**src/rtl/sym_pkg.sv**
```systemverilog
// Shared types, widths and the work-LFSR step function for the symbol-memory game.
package sym_pkg;

  localparam int SYM_W  = 2;
  localparam int LFSR_W = 8;

  // Feedback taps on bits 7, 5, 4 and 3.
  localparam logic [LFSR_W-1:0] LFSR_TAPS = 8'b1011_1000;

  typedef enum logic [2:0] {
    ST_IDLE,
    ST_COUNT,
    ST_SHOW,
    ST_INPUT,
    ST_FAIL,
    ST_WIN
  } state_e;

  function automatic logic [LFSR_W-1:0] lfsr_next(input logic [LFSR_W-1:0] l);
    return {l[LFSR_W-2:0], ^(l & LFSR_TAPS)};
  endfunction

endpackage

```
**src/rtl/sym_lfsr.sv**
```systemverilog
// Work LFSR that replays the level's symbol sequence; load wins over advance.
module sym_lfsr
  import sym_pkg::*;
(
  input  logic              clk_i,
  input  logic              rst_n_i,
  input  logic              load_i,
  input  logic [LFSR_W-1:0] seed_i,
  input  logic              advance_i,
  output logic [LFSR_W-1:0] state_o,
  output logic [SYM_W-1:0]  sym_o
);

  logic [LFSR_W-1:0] state_q, state_d;

  always_comb begin
    state_d = state_q;
    if (load_i) begin
      state_d = seed_i;
    end else if (advance_i) begin
      state_d = lfsr_next(state_q);
    end
  end

  always_ff @(posedge clk_i or negedge rst_n_i) begin
    if (!rst_n_i) begin
      state_q <= '0;
    end else begin
      state_q <= state_d;
    end
  end

  assign state_o = state_q;
  assign sym_o   = state_q[SYM_W-1:0];

endmodule

```
**src/rtl/level_sequencer.sv**
```systemverilog
// Game-flow controller: starts the timer per level, shows the symbol sequence,
// then checks the player's entries against a replay of the same sequence.
module level_sequencer
  import sym_pkg::*;
#(
  parameter int unsigned MAX_LEVEL     = 9,
  parameter int unsigned TIMEOUT_TICKS = 5,
  parameter logic [7:0]  LFSR_SEED     = 8'hA5
) (
  input  logic             Clk100M_i,
  input  logic             Rst_n_i,
  input  logic             tick_i,
  input  logic             playBtn_i,
  input  logic             btnValid_i,
  input  logic [SYM_W-1:0] btnSym_i,
  input  logic             doneCounting_i,
  output logic             start_o,
  output logic [3:0]       curLevel_o,
  output logic             symValid_o,
  output logic [SYM_W-1:0] symOut_o,
  output logic             levelPass_o,
  output logic             gameOver_o,
  output logic             win_o
);

  localparam int              TO_W    = $clog2(TIMEOUT_TICKS + 1);
  localparam logic [TO_W-1:0] TO_LAST = TO_W'(TIMEOUT_TICKS - 1);
  localparam logic [3:0]      MAX_LVL = 4'(MAX_LEVEL);

  state_e state_q, state_d;

  logic [LFSR_W-1:0] seedCnt_q;
  logic [LFSR_W-1:0] gameSeed_q, gameSeed_d;
  logic [3:0]        curLevel_q, curLevel_d;
  logic [3:0]        idx_q, idx_d;
  logic [TO_W-1:0]   toCnt_q, toCnt_d;

  logic             start_q, start_d;
  logic             levelPass_q, levelPass_d;
  logic             symValid_q, symValid_d;
  logic [SYM_W-1:0] symOut_q, symOut_d;
  logic             gameOver_q, gameOver_d;
  logic             win_q, win_d;

  logic             lfsrLoad, lfsrAdvance;
  logic [SYM_W-1:0] lfsrSym;
  logic             showMore, lastSym;

  sym_lfsr u_lfsr (
    .clk_i     (Clk100M_i),
    .rst_n_i   (Rst_n_i),
    .load_i    (lfsrLoad),
    .seed_i    (gameSeed_q),
    .advance_i (lfsrAdvance),
    .state_o   (),
    .sym_o     (lfsrSym)
  );

  assign showMore = (idx_q < curLevel_q);
  assign lastSym  = (idx_q == (curLevel_q - 4'd1));

  always_ff @(posedge Clk100M_i or negedge Rst_n_i) begin
    if (!Rst_n_i) begin
      state_q     <= ST_IDLE;
      seedCnt_q   <= '0;
      gameSeed_q  <= '0;
      curLevel_q  <= '0;
      idx_q       <= '0;
      toCnt_q     <= '0;
      start_q     <= 1'b0;
      levelPass_q <= 1'b0;
      symValid_q  <= 1'b0;
      symOut_q    <= '0;
      gameOver_q  <= 1'b0;
      win_q       <= 1'b0;
    end else begin
      state_q     <= state_d;
      seedCnt_q   <= seedCnt_q + 8'd1;
      gameSeed_q  <= gameSeed_d;
      curLevel_q  <= curLevel_d;
      idx_q       <= idx_d;
      toCnt_q     <= toCnt_d;
      start_q     <= start_d;
      levelPass_q <= levelPass_d;
      symValid_q  <= symValid_d;
      symOut_q    <= symOut_d;
      gameOver_q  <= gameOver_d;
      win_q       <= win_d;
    end
  end

  always_comb begin
    state_d     = state_q;
    gameSeed_d  = gameSeed_q;
    curLevel_d  = curLevel_q;
    idx_d       = idx_q;
    toCnt_d     = toCnt_q;
    lfsrLoad    = 1'b0;
    lfsrAdvance = 1'b0;
    case (state_q)
      ST_IDLE, ST_FAIL, ST_WIN: begin
        if (playBtn_i) begin
          gameSeed_d = (seedCnt_q == '0) ? LFSR_SEED : seedCnt_q;
          curLevel_d = 4'd1;
          state_d    = ST_COUNT;
        end
      end
      ST_COUNT: begin
        if (doneCounting_i) begin
          lfsrLoad = 1'b1;
          idx_d    = '0;
          state_d  = ST_SHOW;
        end
      end
      ST_SHOW: begin
        if (tick_i) begin
          if (showMore) begin
            lfsrAdvance = 1'b1;
            idx_d       = idx_q + 4'd1;
          end else begin
            // Rewind so the input phase replays the sequence from its start.
            lfsrLoad = 1'b1;
            idx_d    = '0;
            toCnt_d  = '0;
            state_d  = ST_INPUT;
          end
        end
      end
      ST_INPUT: begin
        if (btnValid_i) begin
          toCnt_d = '0;
          if (btnSym_i != lfsrSym) begin
            state_d = ST_FAIL;
          end else if (!lastSym) begin
            lfsrAdvance = 1'b1;
            idx_d       = idx_q + 4'd1;
          end else if (curLevel_q == MAX_LVL) begin
            state_d = ST_WIN;
          end else begin
            curLevel_d = curLevel_q + 4'd1;
            state_d    = ST_COUNT;
          end
        end else if (tick_i) begin
          if (toCnt_q == TO_LAST) begin
            state_d = ST_FAIL;
          end else begin
            toCnt_d = toCnt_q + 1'b1;
          end
        end
      end
      default: state_d = ST_IDLE;
    endcase
  end

  // Pulses fall out of state transitions; the level-up path is the only INPUT->COUNT edge.
  always_comb begin
    start_d     = (state_d == ST_COUNT) && (state_q != ST_COUNT);
    levelPass_d = (state_d == ST_COUNT) && (state_q == ST_INPUT);
    gameOver_d  = (state_d == ST_FAIL);
    win_d       = (state_d == ST_WIN);
    symValid_d  = 1'b0;
    symOut_d    = symOut_q;
    if (state_q == ST_SHOW) begin
      symValid_d = tick_i ? showMore : symValid_q;
      if (tick_i && showMore) begin
        symOut_d = lfsrSym;
      end
    end
  end

  assign start_o     = start_q;
  assign curLevel_o  = curLevel_q;
  assign symValid_o  = symValid_q;
  assign symOut_o    = symOut_q;
  assign levelPass_o = levelPass_q;
  assign gameOver_o  = gameOver_q;
  assign win_o       = win_q;

endmodule

```
**config.mk**
```make
export PLATFORM = ihp-sg13g2
export DESIGN_NAME = level_sequencer
export DESIGN_NICKNAME = d
export VERILOG_FILES = /design/src/rtl/sym_pkg.sv /design/src/rtl/sym_lfsr.sv /design/src/rtl/level_sequencer.sv
export SDC_FILE = /design/constraint.sdc
export NUM_CORES = 1
export LEC_CHECK = 0
export BUFFER_PORTS_ARGS = -buffer_cell sg13g2_buf_4
export CELL_PAD_IN_SITES_DETAIL_PLACEMENT = 1
export CELL_PAD_IN_SITES_GLOBAL_PLACEMENT = 1
export CORE_UTILIZATION = 45
export DETAILED_ROUTE_END_ITERATION = 8
export GPL_ROUTABILITY_DRIVEN = 0
export GPL_TIMING_DRIVEN = 0
export PLACE_DENSITY = 0.86
export SETUP_SLACK_MARGIN = 0.3
export SLEW_MARGIN = 40
export SYNTH_ARGS = -nofsm -noshare
export SYNTH_HDL_FRONTEND = slang
export SYNTH_SLANG_ARGS = --single-unit
```
**constraint.sdc**
```tcl
create_clock -name Clk100M_i -period 3.6 [get_ports Clk100M_i]
set_input_delay 0.18 -clock Clk100M_i [delete_from_list [all_inputs] [get_ports Clk100M_i]]
set_output_delay 0.18 -clock Clk100M_i [all_outputs]
set_load 0.005 [all_outputs]
```
Word-level counts from Yosys, hierarchy flattened
Cells that the tools add are included.
{ "classes": {"order_cmp": 1, "n_mux": 45, "n_eq_ne": 24, "addsub": 5, "n_reduce_logical": 16} }
{ "op_table": {"columns": ["operator", "n"], "rows": [
  ["$mux 3", 15],
  ["$mux 4", 11],
  ["$mux 8", 3],
  ["$ne 2x2->1 const B", 9],
  ["$eq 3x3->1 const B", 5],
  ["$pmux 3 s4", 1],
  ["$pmux 4 s3", 1],
  ["$reduce_and 6->1", 2],
  ["$mux 1", 10],
  ["$add 4x1->4 const B", 2],
  ["$add 8x1->8 const B", 1],
  ["$logic_not 8->1", 1],
  ["$pmux 4 s2", 1],
  ["$reduce_xor 8->1", 1],
  ["$eq 3x1->1 const B", 2],
  ["$eq 3x2->1 const B", 2],
  ["$ne 3x3->1 const B", 2],
  ["$pmux 3 s2", 1],
  ["$reduce_bool 2->1", 3],
  ["$reduce_and 5->1", 1],
  ["$eq 4x4->1", 1],
  ["$eq 4x4->1 const B", 1],
  ["$lt 4x4->1", 1],
  ["$pmux 1 s2", 2],
  ["other kinds (9)", 12]
]} }
{ "totals": {"regBits": 45, "out_inout_bits": 11, "input_bits": 8} }

Longest topological paths before layout
Gate-level depths: netlist of run 1.
{ "logic_depth": {"word_depth": 8, "depth_mapped": 8} }

By module
Synthesis of run 1 repeated with hierarchy kept, for this count alone.
{ "unflattened": {"hier_cells": 279, "area_unflattened_um2": 4655.3} }
{ "by_module_without_submodules": {"columns": ["module", "area_per_inst_um2", "cells_per_inst", "n_inst", "seq_area_each_um2"], "rows": [
  ["level_sequencer", 3866.1, 231, 1, 1812.6],
  ["sym_lfsr", 789.2, 48, 1, 391.9]
]} }

Least setup slack after synthesis of run 1
OpenSTA, ideal clock, no wires.
{ "synth_path": {"path_type": "reg2reg", "from": "reg curLevel_q[3], in the netlist curLevel_o[3]", "to": "reg curLevel_q[3], in the netlist curLevel_o[3]", "stages_incl_launch_ff": 7, "path_buffers": 0, "arrival_ns": 1.249, "setup_time_ns": 0.127, "setup_slack_ns": 2.225, "synth_period_minus_slack_ns": 1.375, "t_required_ns": 3.473, "cell_sequence": "dfrbpq_1 > xnor2_1 > mux2_1 > a221oi_1 > a21oi_1 > nand2b_1 > o21ai_1"} }
{ "synth_via": {"elab_chain_cells": 6, "word_cells_on_any_way": 12, "classes_between": "add/sub (2); eq/ne (4); mux (5); reduce/logical (1)"} }
{ "synth_rtl": {"columns": ["item", "line", "text"], "rows": [
  ["start, declared", "level_sequencer.sv:34", "logic [3:0] curLevel_q, curLevel_d;"],
  ["start signal, assigned", "level_sequencer.sv:80", "curLevel_q <= curLevel_d;"],
  ["$add 4x1->4", "level_sequencer.sv:140", "curLevel_d = curLevel_q + 4'd1;"],
  ["$mux 4", "level_sequencer.sv:137", "end else if (curLevel_q == MAX_LVL) begin"],
  ["$mux 4", "level_sequencer.sv:134", "end else if (!lastSym) begin"],
  ["$mux 4", "level_sequencer.sv:132", "if (btnSym_i != lfsrSym) begin"],
  ["$mux 4", "level_sequencer.sv:130", "if (btnValid_i) begin"],
  ["$pmux 4 s2", "level_sequencer.sv:100", "case (state_q)"]
]} }
Parallel ways exist; a longest one is shown, timed or not. The select of a mux whose other input is x is not followed.
A chain may end at the register's enable or synchronous reset.

Worst setup path in the final report of run 1
{ "layout_path": {"from": "reg curLevel_q[2], in the netlist curLevel_o[2]", "to": "reg u_lfsr.state_q[6], in the netlist u_lfsr.state_o[6]"} }
{ "layout_via": {"elab_chain_cells": 7, "word_cells_on_any_way": 14, "classes_between": "add/sub (1); order compare (1); eq/ne (1); mux (10); reduce/logical (1)"} }
{ "layout_rtl": {"columns": ["item", "line", "text"], "rows": [
  ["$sub 4x1->4", "level_sequencer.sv:60", "assign lastSym = (idx_q == (curLevel_q - 4'd1));"],
  ["$eq 4x4->1", "level_sequencer.sv:60", null],
  ["$mux 1", "level_sequencer.sv:134", null],
  ["$mux 1", "level_sequencer.sv:132", null],
  ["$mux 1", "level_sequencer.sv:130", null],
  ["$pmux 1 s2", "level_sequencer.sv:100", null],
  ["$reduce_bool 2->1 (no line)", null, null],
  ["end signal, assigned", "sym_lfsr.sv:29", "state_q <= state_d;"],
  ["end, declared", "sym_lfsr.sv:14", "logic [LFSR_W-1:0] state_q, state_d;"]
]} }
Parallel ways exist; a longest one is shown, timed or not.

==> results of run 1 <==
routing by layer:
metal | up-vias | global-route usage, %
Metal1 | 972 | -
Metal5 | - | 0
Metal3 | 31 | 9.31
Metal4 | 0 | 0
Metal2 | 805 | 17.4
cell families (layout without fill, tap and decap cells):
logic type / after synthesis / after routing / synth area share, %
XOR/XNOR: 16 / 16 / 5.42
buffers and inverters: 33 / 76 / 5.04
AND/OR/NAND/NOR: 86 / 86 / 18.3
flip-flops: 45 / 45 / 51.5
multiplexers: 22 / 22 / 9.32
AO/OA/AOI/OAI: 43 / 43 / 10.4
cell type report:
class | instances | share of cell area [%]
buffer | 6 | 1.44
clock buffer | 9 | 2.73
clock inverter | 3 | 0.341
inverter | 27 | 3.07
multi-input combinational | 167 | 38.9
sequential | 45 | 46.1
timing repair buffer | 31 | 7.43
registers in the layout, indices dropped and copies added, names as in the netlist:
name and count:
u_lfsr.state_o 8, win_o 1, levelPass_o 1, state_q 3
symValid_o 1, seedCnt_q 8, start_o 1, gameOver_o 1
idx_q 4, toCnt_q 3, gameSeed_q 8, symOut_o 2
curLevel_o 4
worst max-delay path, cell delays in order (launching register included):
cell and delay (ns):
dfrbpq_1 0.20, buf_8 0.08, buf_1 0.14, nand2b_1 0.14
mux2_1 0.14, a221oi_1 0.39, o21ai_1 0.27, buf_4 0.14
buf_1 0.18, mux2_1 0.19
power by group:
group	switching, µW	internal, µW	total (µW)
logic	269	285	554
clock network	106	94.3	201
registers	81.6	873	954
total	456	1250	1710
metrics by stage:
stage          power, µW  instances  setup slack [ns]  util (%)  cell area (µm²)
2_1_floorplan       1330        245              2.22         -             4280
3_3_place_gp        1470        263              1.91      49.6             4540
3_5_place_dp        1520        276              1.62      50.6             4640
4_1_cts             1720        288              1.60      52.2             4780
5_1_grt             1810        288              1.45      52.2             4780
6_report            1710        288              1.61      52.2             4780
worst paths after layout:
check | startpoint | end | slack [ns] | depth (start not counted)
setup reg to reg | curLevel_o[2]$_DFFE_PN0P_ | u_lfsr.state_o[6]$_DFFE_PN0P_ | 1.61 | 9
max in group asynchronous | Rst_n_i | state_q[0]$_DFF_PN0_ | 2.95 | 3
hold reg to reg | seedCnt_q[7]$_DFF_PN0_ | seedCnt_q[7]$_DFF_PN0_ | 0.30 | 1
hold / removal | btnValid_i | curLevel_o[1]$_DFFE_PN0P_ | 0.16 | 3
min in group asynchronous | Rst_n_i | gameSeed_q[3]$_DFFE_PN0P_ | 0.29 | 2
setup / recovery | curLevel_o[2]$_DFFE_PN0P_ | u_lfsr.state_o[6]$_DFFE_PN0P_ | 1.61 | 9
cells in the final DEF, fill, tap and decap left out, drive strengths merged, types with 7 or more instances in the layout:
cell type / Yosys / final
dfrbpq: 45 / 45
buf: 6 / 46
nand3: 9 / 9
nand4: 7 / 7
a21o: 8 / 8
nand2: 14 / 14
o21ai: 15 / 15
nor2: 16 / 16
a21oi: 11 / 11
inv: 27 / 30
xnor2: 12 / 12
mux2: 22 / 22
==> impl_metrics.json, run 1 <==
{
  "grt_overflow": 0,
  "die_h_um": 133,
  "critPathCaptureType": "flop",
  "hpwl_mm": 5.90,
  "cts_buffers": 9,
  "yosysMostFrequentCell": "dfrbpq_1",
  "row_count": 25,
  "timing_worst_setup_path_type": "reg2reg",
  "cp_max_fo": 8,
  "wl_metal4_um": 145,
  "yosysSeqAreaShare_pct": 51.5,
  "grt_pass1_vias": 1920,
  "clk_pin_slew_ns": 0.05,
  "synth_commonest_cells": "45 x dfrbpq_1, 27 x inv_1, 22 x mux2_1",
  "syn_nets": 253,
  "die_x_um": 133,
  "synthCells": 245,
  "synth_top_area_share_pct": 51.5,
  "vias": 1808,
  "start_util_pct": 46.7,
  "setup_viol": 0,
  "drv_cap": 0,
  "maxSlewHeadroom_pct": 83.0,
  "syn_to_final_growth_pct": 11.7,
  "synthesis.area_um2": 4280,
  "cp-start-kind": "flop",
  "multi_input_area_um2": 1860,
  "hold_violations": 0,
  "htree_levels": 3,
  "final-max-slew-violation-count": 0,
  "postRouteAntennaNets": 0,
  "grt_pass1_wl_mm": 12.6,
  "tns_ns": 0,
  "cts.path.max_buffers": 2,
  "postCtsSetupBuffers": 0,
  "metal2_length_mm": 4.34,
  "avgSynthCellArea_um2": 17.5,
  "drc": 0,
  "top_layer": "Metal4",
  "dr.first_iter.drc_count": 106,
  "seqCellArea_um2": 2200,
  "ys.flop_type": "dfrbpq_1",
  "holdWs_ns": 0.162,
  "ys_top_cells_by_area": "dfrbpq_1 51%, mux2_1 9.3%, xnor2_1 4.1%, inv_1 3.4%, o21ai_1 3.2%",
  "post_cts_resized": 0,
  "ios": 19,
  "cts_tree": "done",
  "cp.arrival_ns": 2.10,
  "die_area_um2": 17600,
  "nets": 295,
  "grt_start_max_net_pins": 9,
  "clock_sinks": 45,
  "rsz0062_at_grt": "no",
  "synth_cell_type_count": 28,
  "worst_ir_drop_vdd_mv": 1.86,
  "fillCellCount": 641,
  "coreArea_um2": 9160,
  "wirelength_mm": 7.55,
  "drive_gt1_share_pct": 10.4,
  "clk-insertion-delay-late_ns": 0.23,
  "outcome": "finished, final reports clean",
  "track_usage_pct": 6.41,
  "vias_per_cell": 6.28,
  "p_leak_uw": 0.265,
  "skew_ns": 0.00755,
  "antenna_found_initial": 0,
  "cts-root-buf": "buf_4",
  "worst_ep_required_time_ns": 3.71,
  "ys_warn_count": 1,
  "n_tap_cell": 0,
  "worst_pin_slew_ns": 0.427,
  "dr.pass1.iters": 4,
  "wl_metal3_mm": 3.07,
  "ys_seq_elements": 45,
  "post-synth-top-area-cell": "dfrbpq_1",
  "cts_hold_buf": 0,
  "post-route-period-util_pct": 55.3,
  "fin_crit_ns": 1.99,
  "n_antenna_cell": 0,
  "powerDensity_nw_per_um2": 357,
  "fanout_violations": 0,
  "worstHoldPathType": "in2reg",
  "portBuffers": 18,
  "max_freq_mhz": 503,
  "wl_per_cell_um": 26.2
}
No activity file was read; power rests on OpenSTA's default activity.
==> run 2, diff against run 1 <==
==> constraint.sdc (replaced) <==
create_clock -name Clk100M_i -period 1.85 [get_ports Clk100M_i]
set_input_delay 0.0925 -clock Clk100M_i [delete_from_list [all_inputs] [get_ports Clk100M_i]]
set_output_delay 0.0925 -clock Clk100M_i [all_outputs]
set_load 0.005 [all_outputs]
==> run 2 against run 1 <==
Net effect:
- total power grew 110%
- largest cell class unchanged
- combinational power grew 130%
- global-route usage grew 0.093 points
==> impl_metrics.json, run 2 (synthesized netlist as in run 1, its figures left out) <==
{
  "outcome": "finished, final reports clean",
  "cts_tree": "done",
  "clock_sinks": 45,
  "row_count": 25,
  "worstHoldPathType": "in2reg",
  "wl_metal4_um": 146,
  "dr.first_iter.drc_count": 163,
  "setup_viol": 0,
  "wirelength_mm": 8.00,
  "die_h_um": 133,
  "timing_worst_setup_path_type": "reg2reg",
  "utilization_pct": 54.3,
  "postRouteAntennaNets": 0,
  "portBuffers": 18,
  "fin_crit_ns": 1.52,
  "critPathCaptureType": "flop",
  "vias_per_cell": 6.25,
  "syn_to_final_growth_pct": 16.2,
  "coreArea_um2": 9160,
  "final_cell_mix": "40 x dfrbpq_1, 30 x inv_1, 29 x buf_4",
  "hold_violations": 0,
  "max_freq_mhz": 659,
  "worst_pin_slew_ns": 0.232,
  "critPathMaxStageDelay_ns": 0.20,
  "drive_gt1_share_pct": 15.9,
  "antenna_found_initial": 0,
  "vias": 1886,
  "grt_pass1_vias": 1963,
  "cp.arrival_ns": 1.63,
  "die_x_um": 133,
  "grt_overflow": 0,
  "cts_buffers": 9,
  "wl_metal3_mm": 3.19,
  "cts-root-buf": "buf_4",
  "worst_ir_drop_vdd_mv": 6.52,
  "crit_chain": "buf_8 -> buf_8 -> inv_1 -> a221oi_1 -> buf_2 -> nor4_1 -> a221oi_1 -> buf_4 -> mux2_1 -> mux2_1",
  "rsz0062_at_grt": "yes",
  "metal2_length_mm": 4.67,
  "worstReg2RegEnd": "u_lfsr.state_o[6]$_DFFE_PN0P_",
  "clk-insertion-delay-late_ns": 0.23,
  "grt_pass1_wl_mm": 12.8,
  "maxSlewHeadroom_pct": 90.7,
  "worstReg2RegStart": "curLevel_o[2]$_DFFE_PN0P_",
  "powerDensity_nw_per_um2": 715,
  "holdWs_ns": 0.0789,
  "dr.pass1.iters": 4,
  "drc": 0,
  "die_area_um2": 17600,
  "cp_slowest_cell": "dfrbpq_2",
  "nets": 309,
  "crit_start": "curLevel_o[2]$_DFFE_PN0P_",
  "p_leak_uw": 0.255,
  "reg2reg_slack_ns": 0.33,
  "fin_area_um2": 4980,
  "fillCellCount": 634,
  "ios": 19,
  "fanout_violations": 0,
  "final-max-slew-violation-count": 0,
  "start_util_pct": 46.7,
  "htree_levels": 3,
  "cp_max_fo": 8,
  "drv_cap": 0,
  "final_common_cell": "dfrbpq_1",
  "cp-start-kind": "flop",
  "wl_per_cell_um": 26.5,
  "hpwl_mm": 5.90,
  "worst_ep_required_time_ns": 1.97,
  "grt_start_max_net_pins": 9,
  "n_tap_cell": 0,
  "dpl_cell_area_um2": 4640,
  "track_usage_pct": 6.51,
  "clk_pin_slew_ns": 0.05,
  "n_antenna_cell": 0,
  "reg2reg_depth": 10,
  "skew_ns": 0.00824,
  "cts.path.max_buffers": 2,
  "post-route-period-util_pct": 82.0,
  "critical_path.endpoint": "u_lfsr.state_o[6]$_DFFE_PN0P_"
}
==> run 2: layer usage <==
layer	track usage (%)	share of wire, %
Metal5	0	0
Metal3	9.47	40
Metal4	0	1.8
Metal2	17.6	58
==> run 2: repair_timing <==
item	in CTS	in global routing
setup buffers	6	8
hold buffers	0	0
resized for setup	4	18
endpoints found under the setup margin	21	24
pin swaps	5	8
==> run 2: worst max-delay path, delay by kind of cell, from the launching register on <==
| kind | cells | cell delay [ns] |
|---|---|---|
| AOI/OAI and AO/OA | 2 | 0.34 |
| muxes | 2 | 0.31 |
| DFF | 1 | 0.20 |
| and+or+nand+nor | 1 | 0.05 |
| buffers and inverters | 5 | 0.50 |
==> run 2: final cells by class <==
type	instances	area [µm²]	area share [%]
flip-flops and latches	45	2210	44.5
multi-input cells	167	1880	37.7
repair buffers	45	515	10.4
inverters	27	147	2.95
clock buffers	9	131	2.63
plain buffers	6	74.4	1.50
clock inverters	3	16.3	0.328
==> run 2: stage by stage <==
| stage | power (µW) | cells | TNS [ns] | setup slack (ns) |
|---|---|---|---|---|
| floorplan | 2600 | 245 | 0 | 0.475 |
| global placement | 2860 | 263 | 0 | 0.160 |
| detailed placement | 2960 | 276 | -0.922 | -0.130 |
| CTS | 3430 | 294 | 0 | 0.281 |
| global route | 3770 | 302 | 0 | 0.244 |
| finish | 3560 | 302 | 0 | 0.333 |
==> run 2: worst min path at each step <==
stage / cells after the start / endpoint / startpoint
CTS: 3 / curLevel_o[1]$_DFFE_PN0P_ / btnValid_i
global placement: 2 / gameSeed_q[3]$_DFFE_PN0P_ / gameSeed_q[3]$_DFFE_PN0P_
global route: 3 / curLevel_o[1]$_DFFE_PN0P_ / btnValid_i
floorplan: 0 / curLevel_o[0]$_DFFE_PN0P_ / Rst_n_i
finish: 3 / curLevel_o[1]$_DFFE_PN0P_ / btnValid_i
detailed placement: 1 / seedCnt_q[7]$_DFF_PN0_ / seedCnt_q[7]$_DFF_PN0_
==> run 2: power by group <==
group | internal (µW) | switching, µW
logic | 718 | 584
clock network | 184 | 210
registers | 1700 | 161
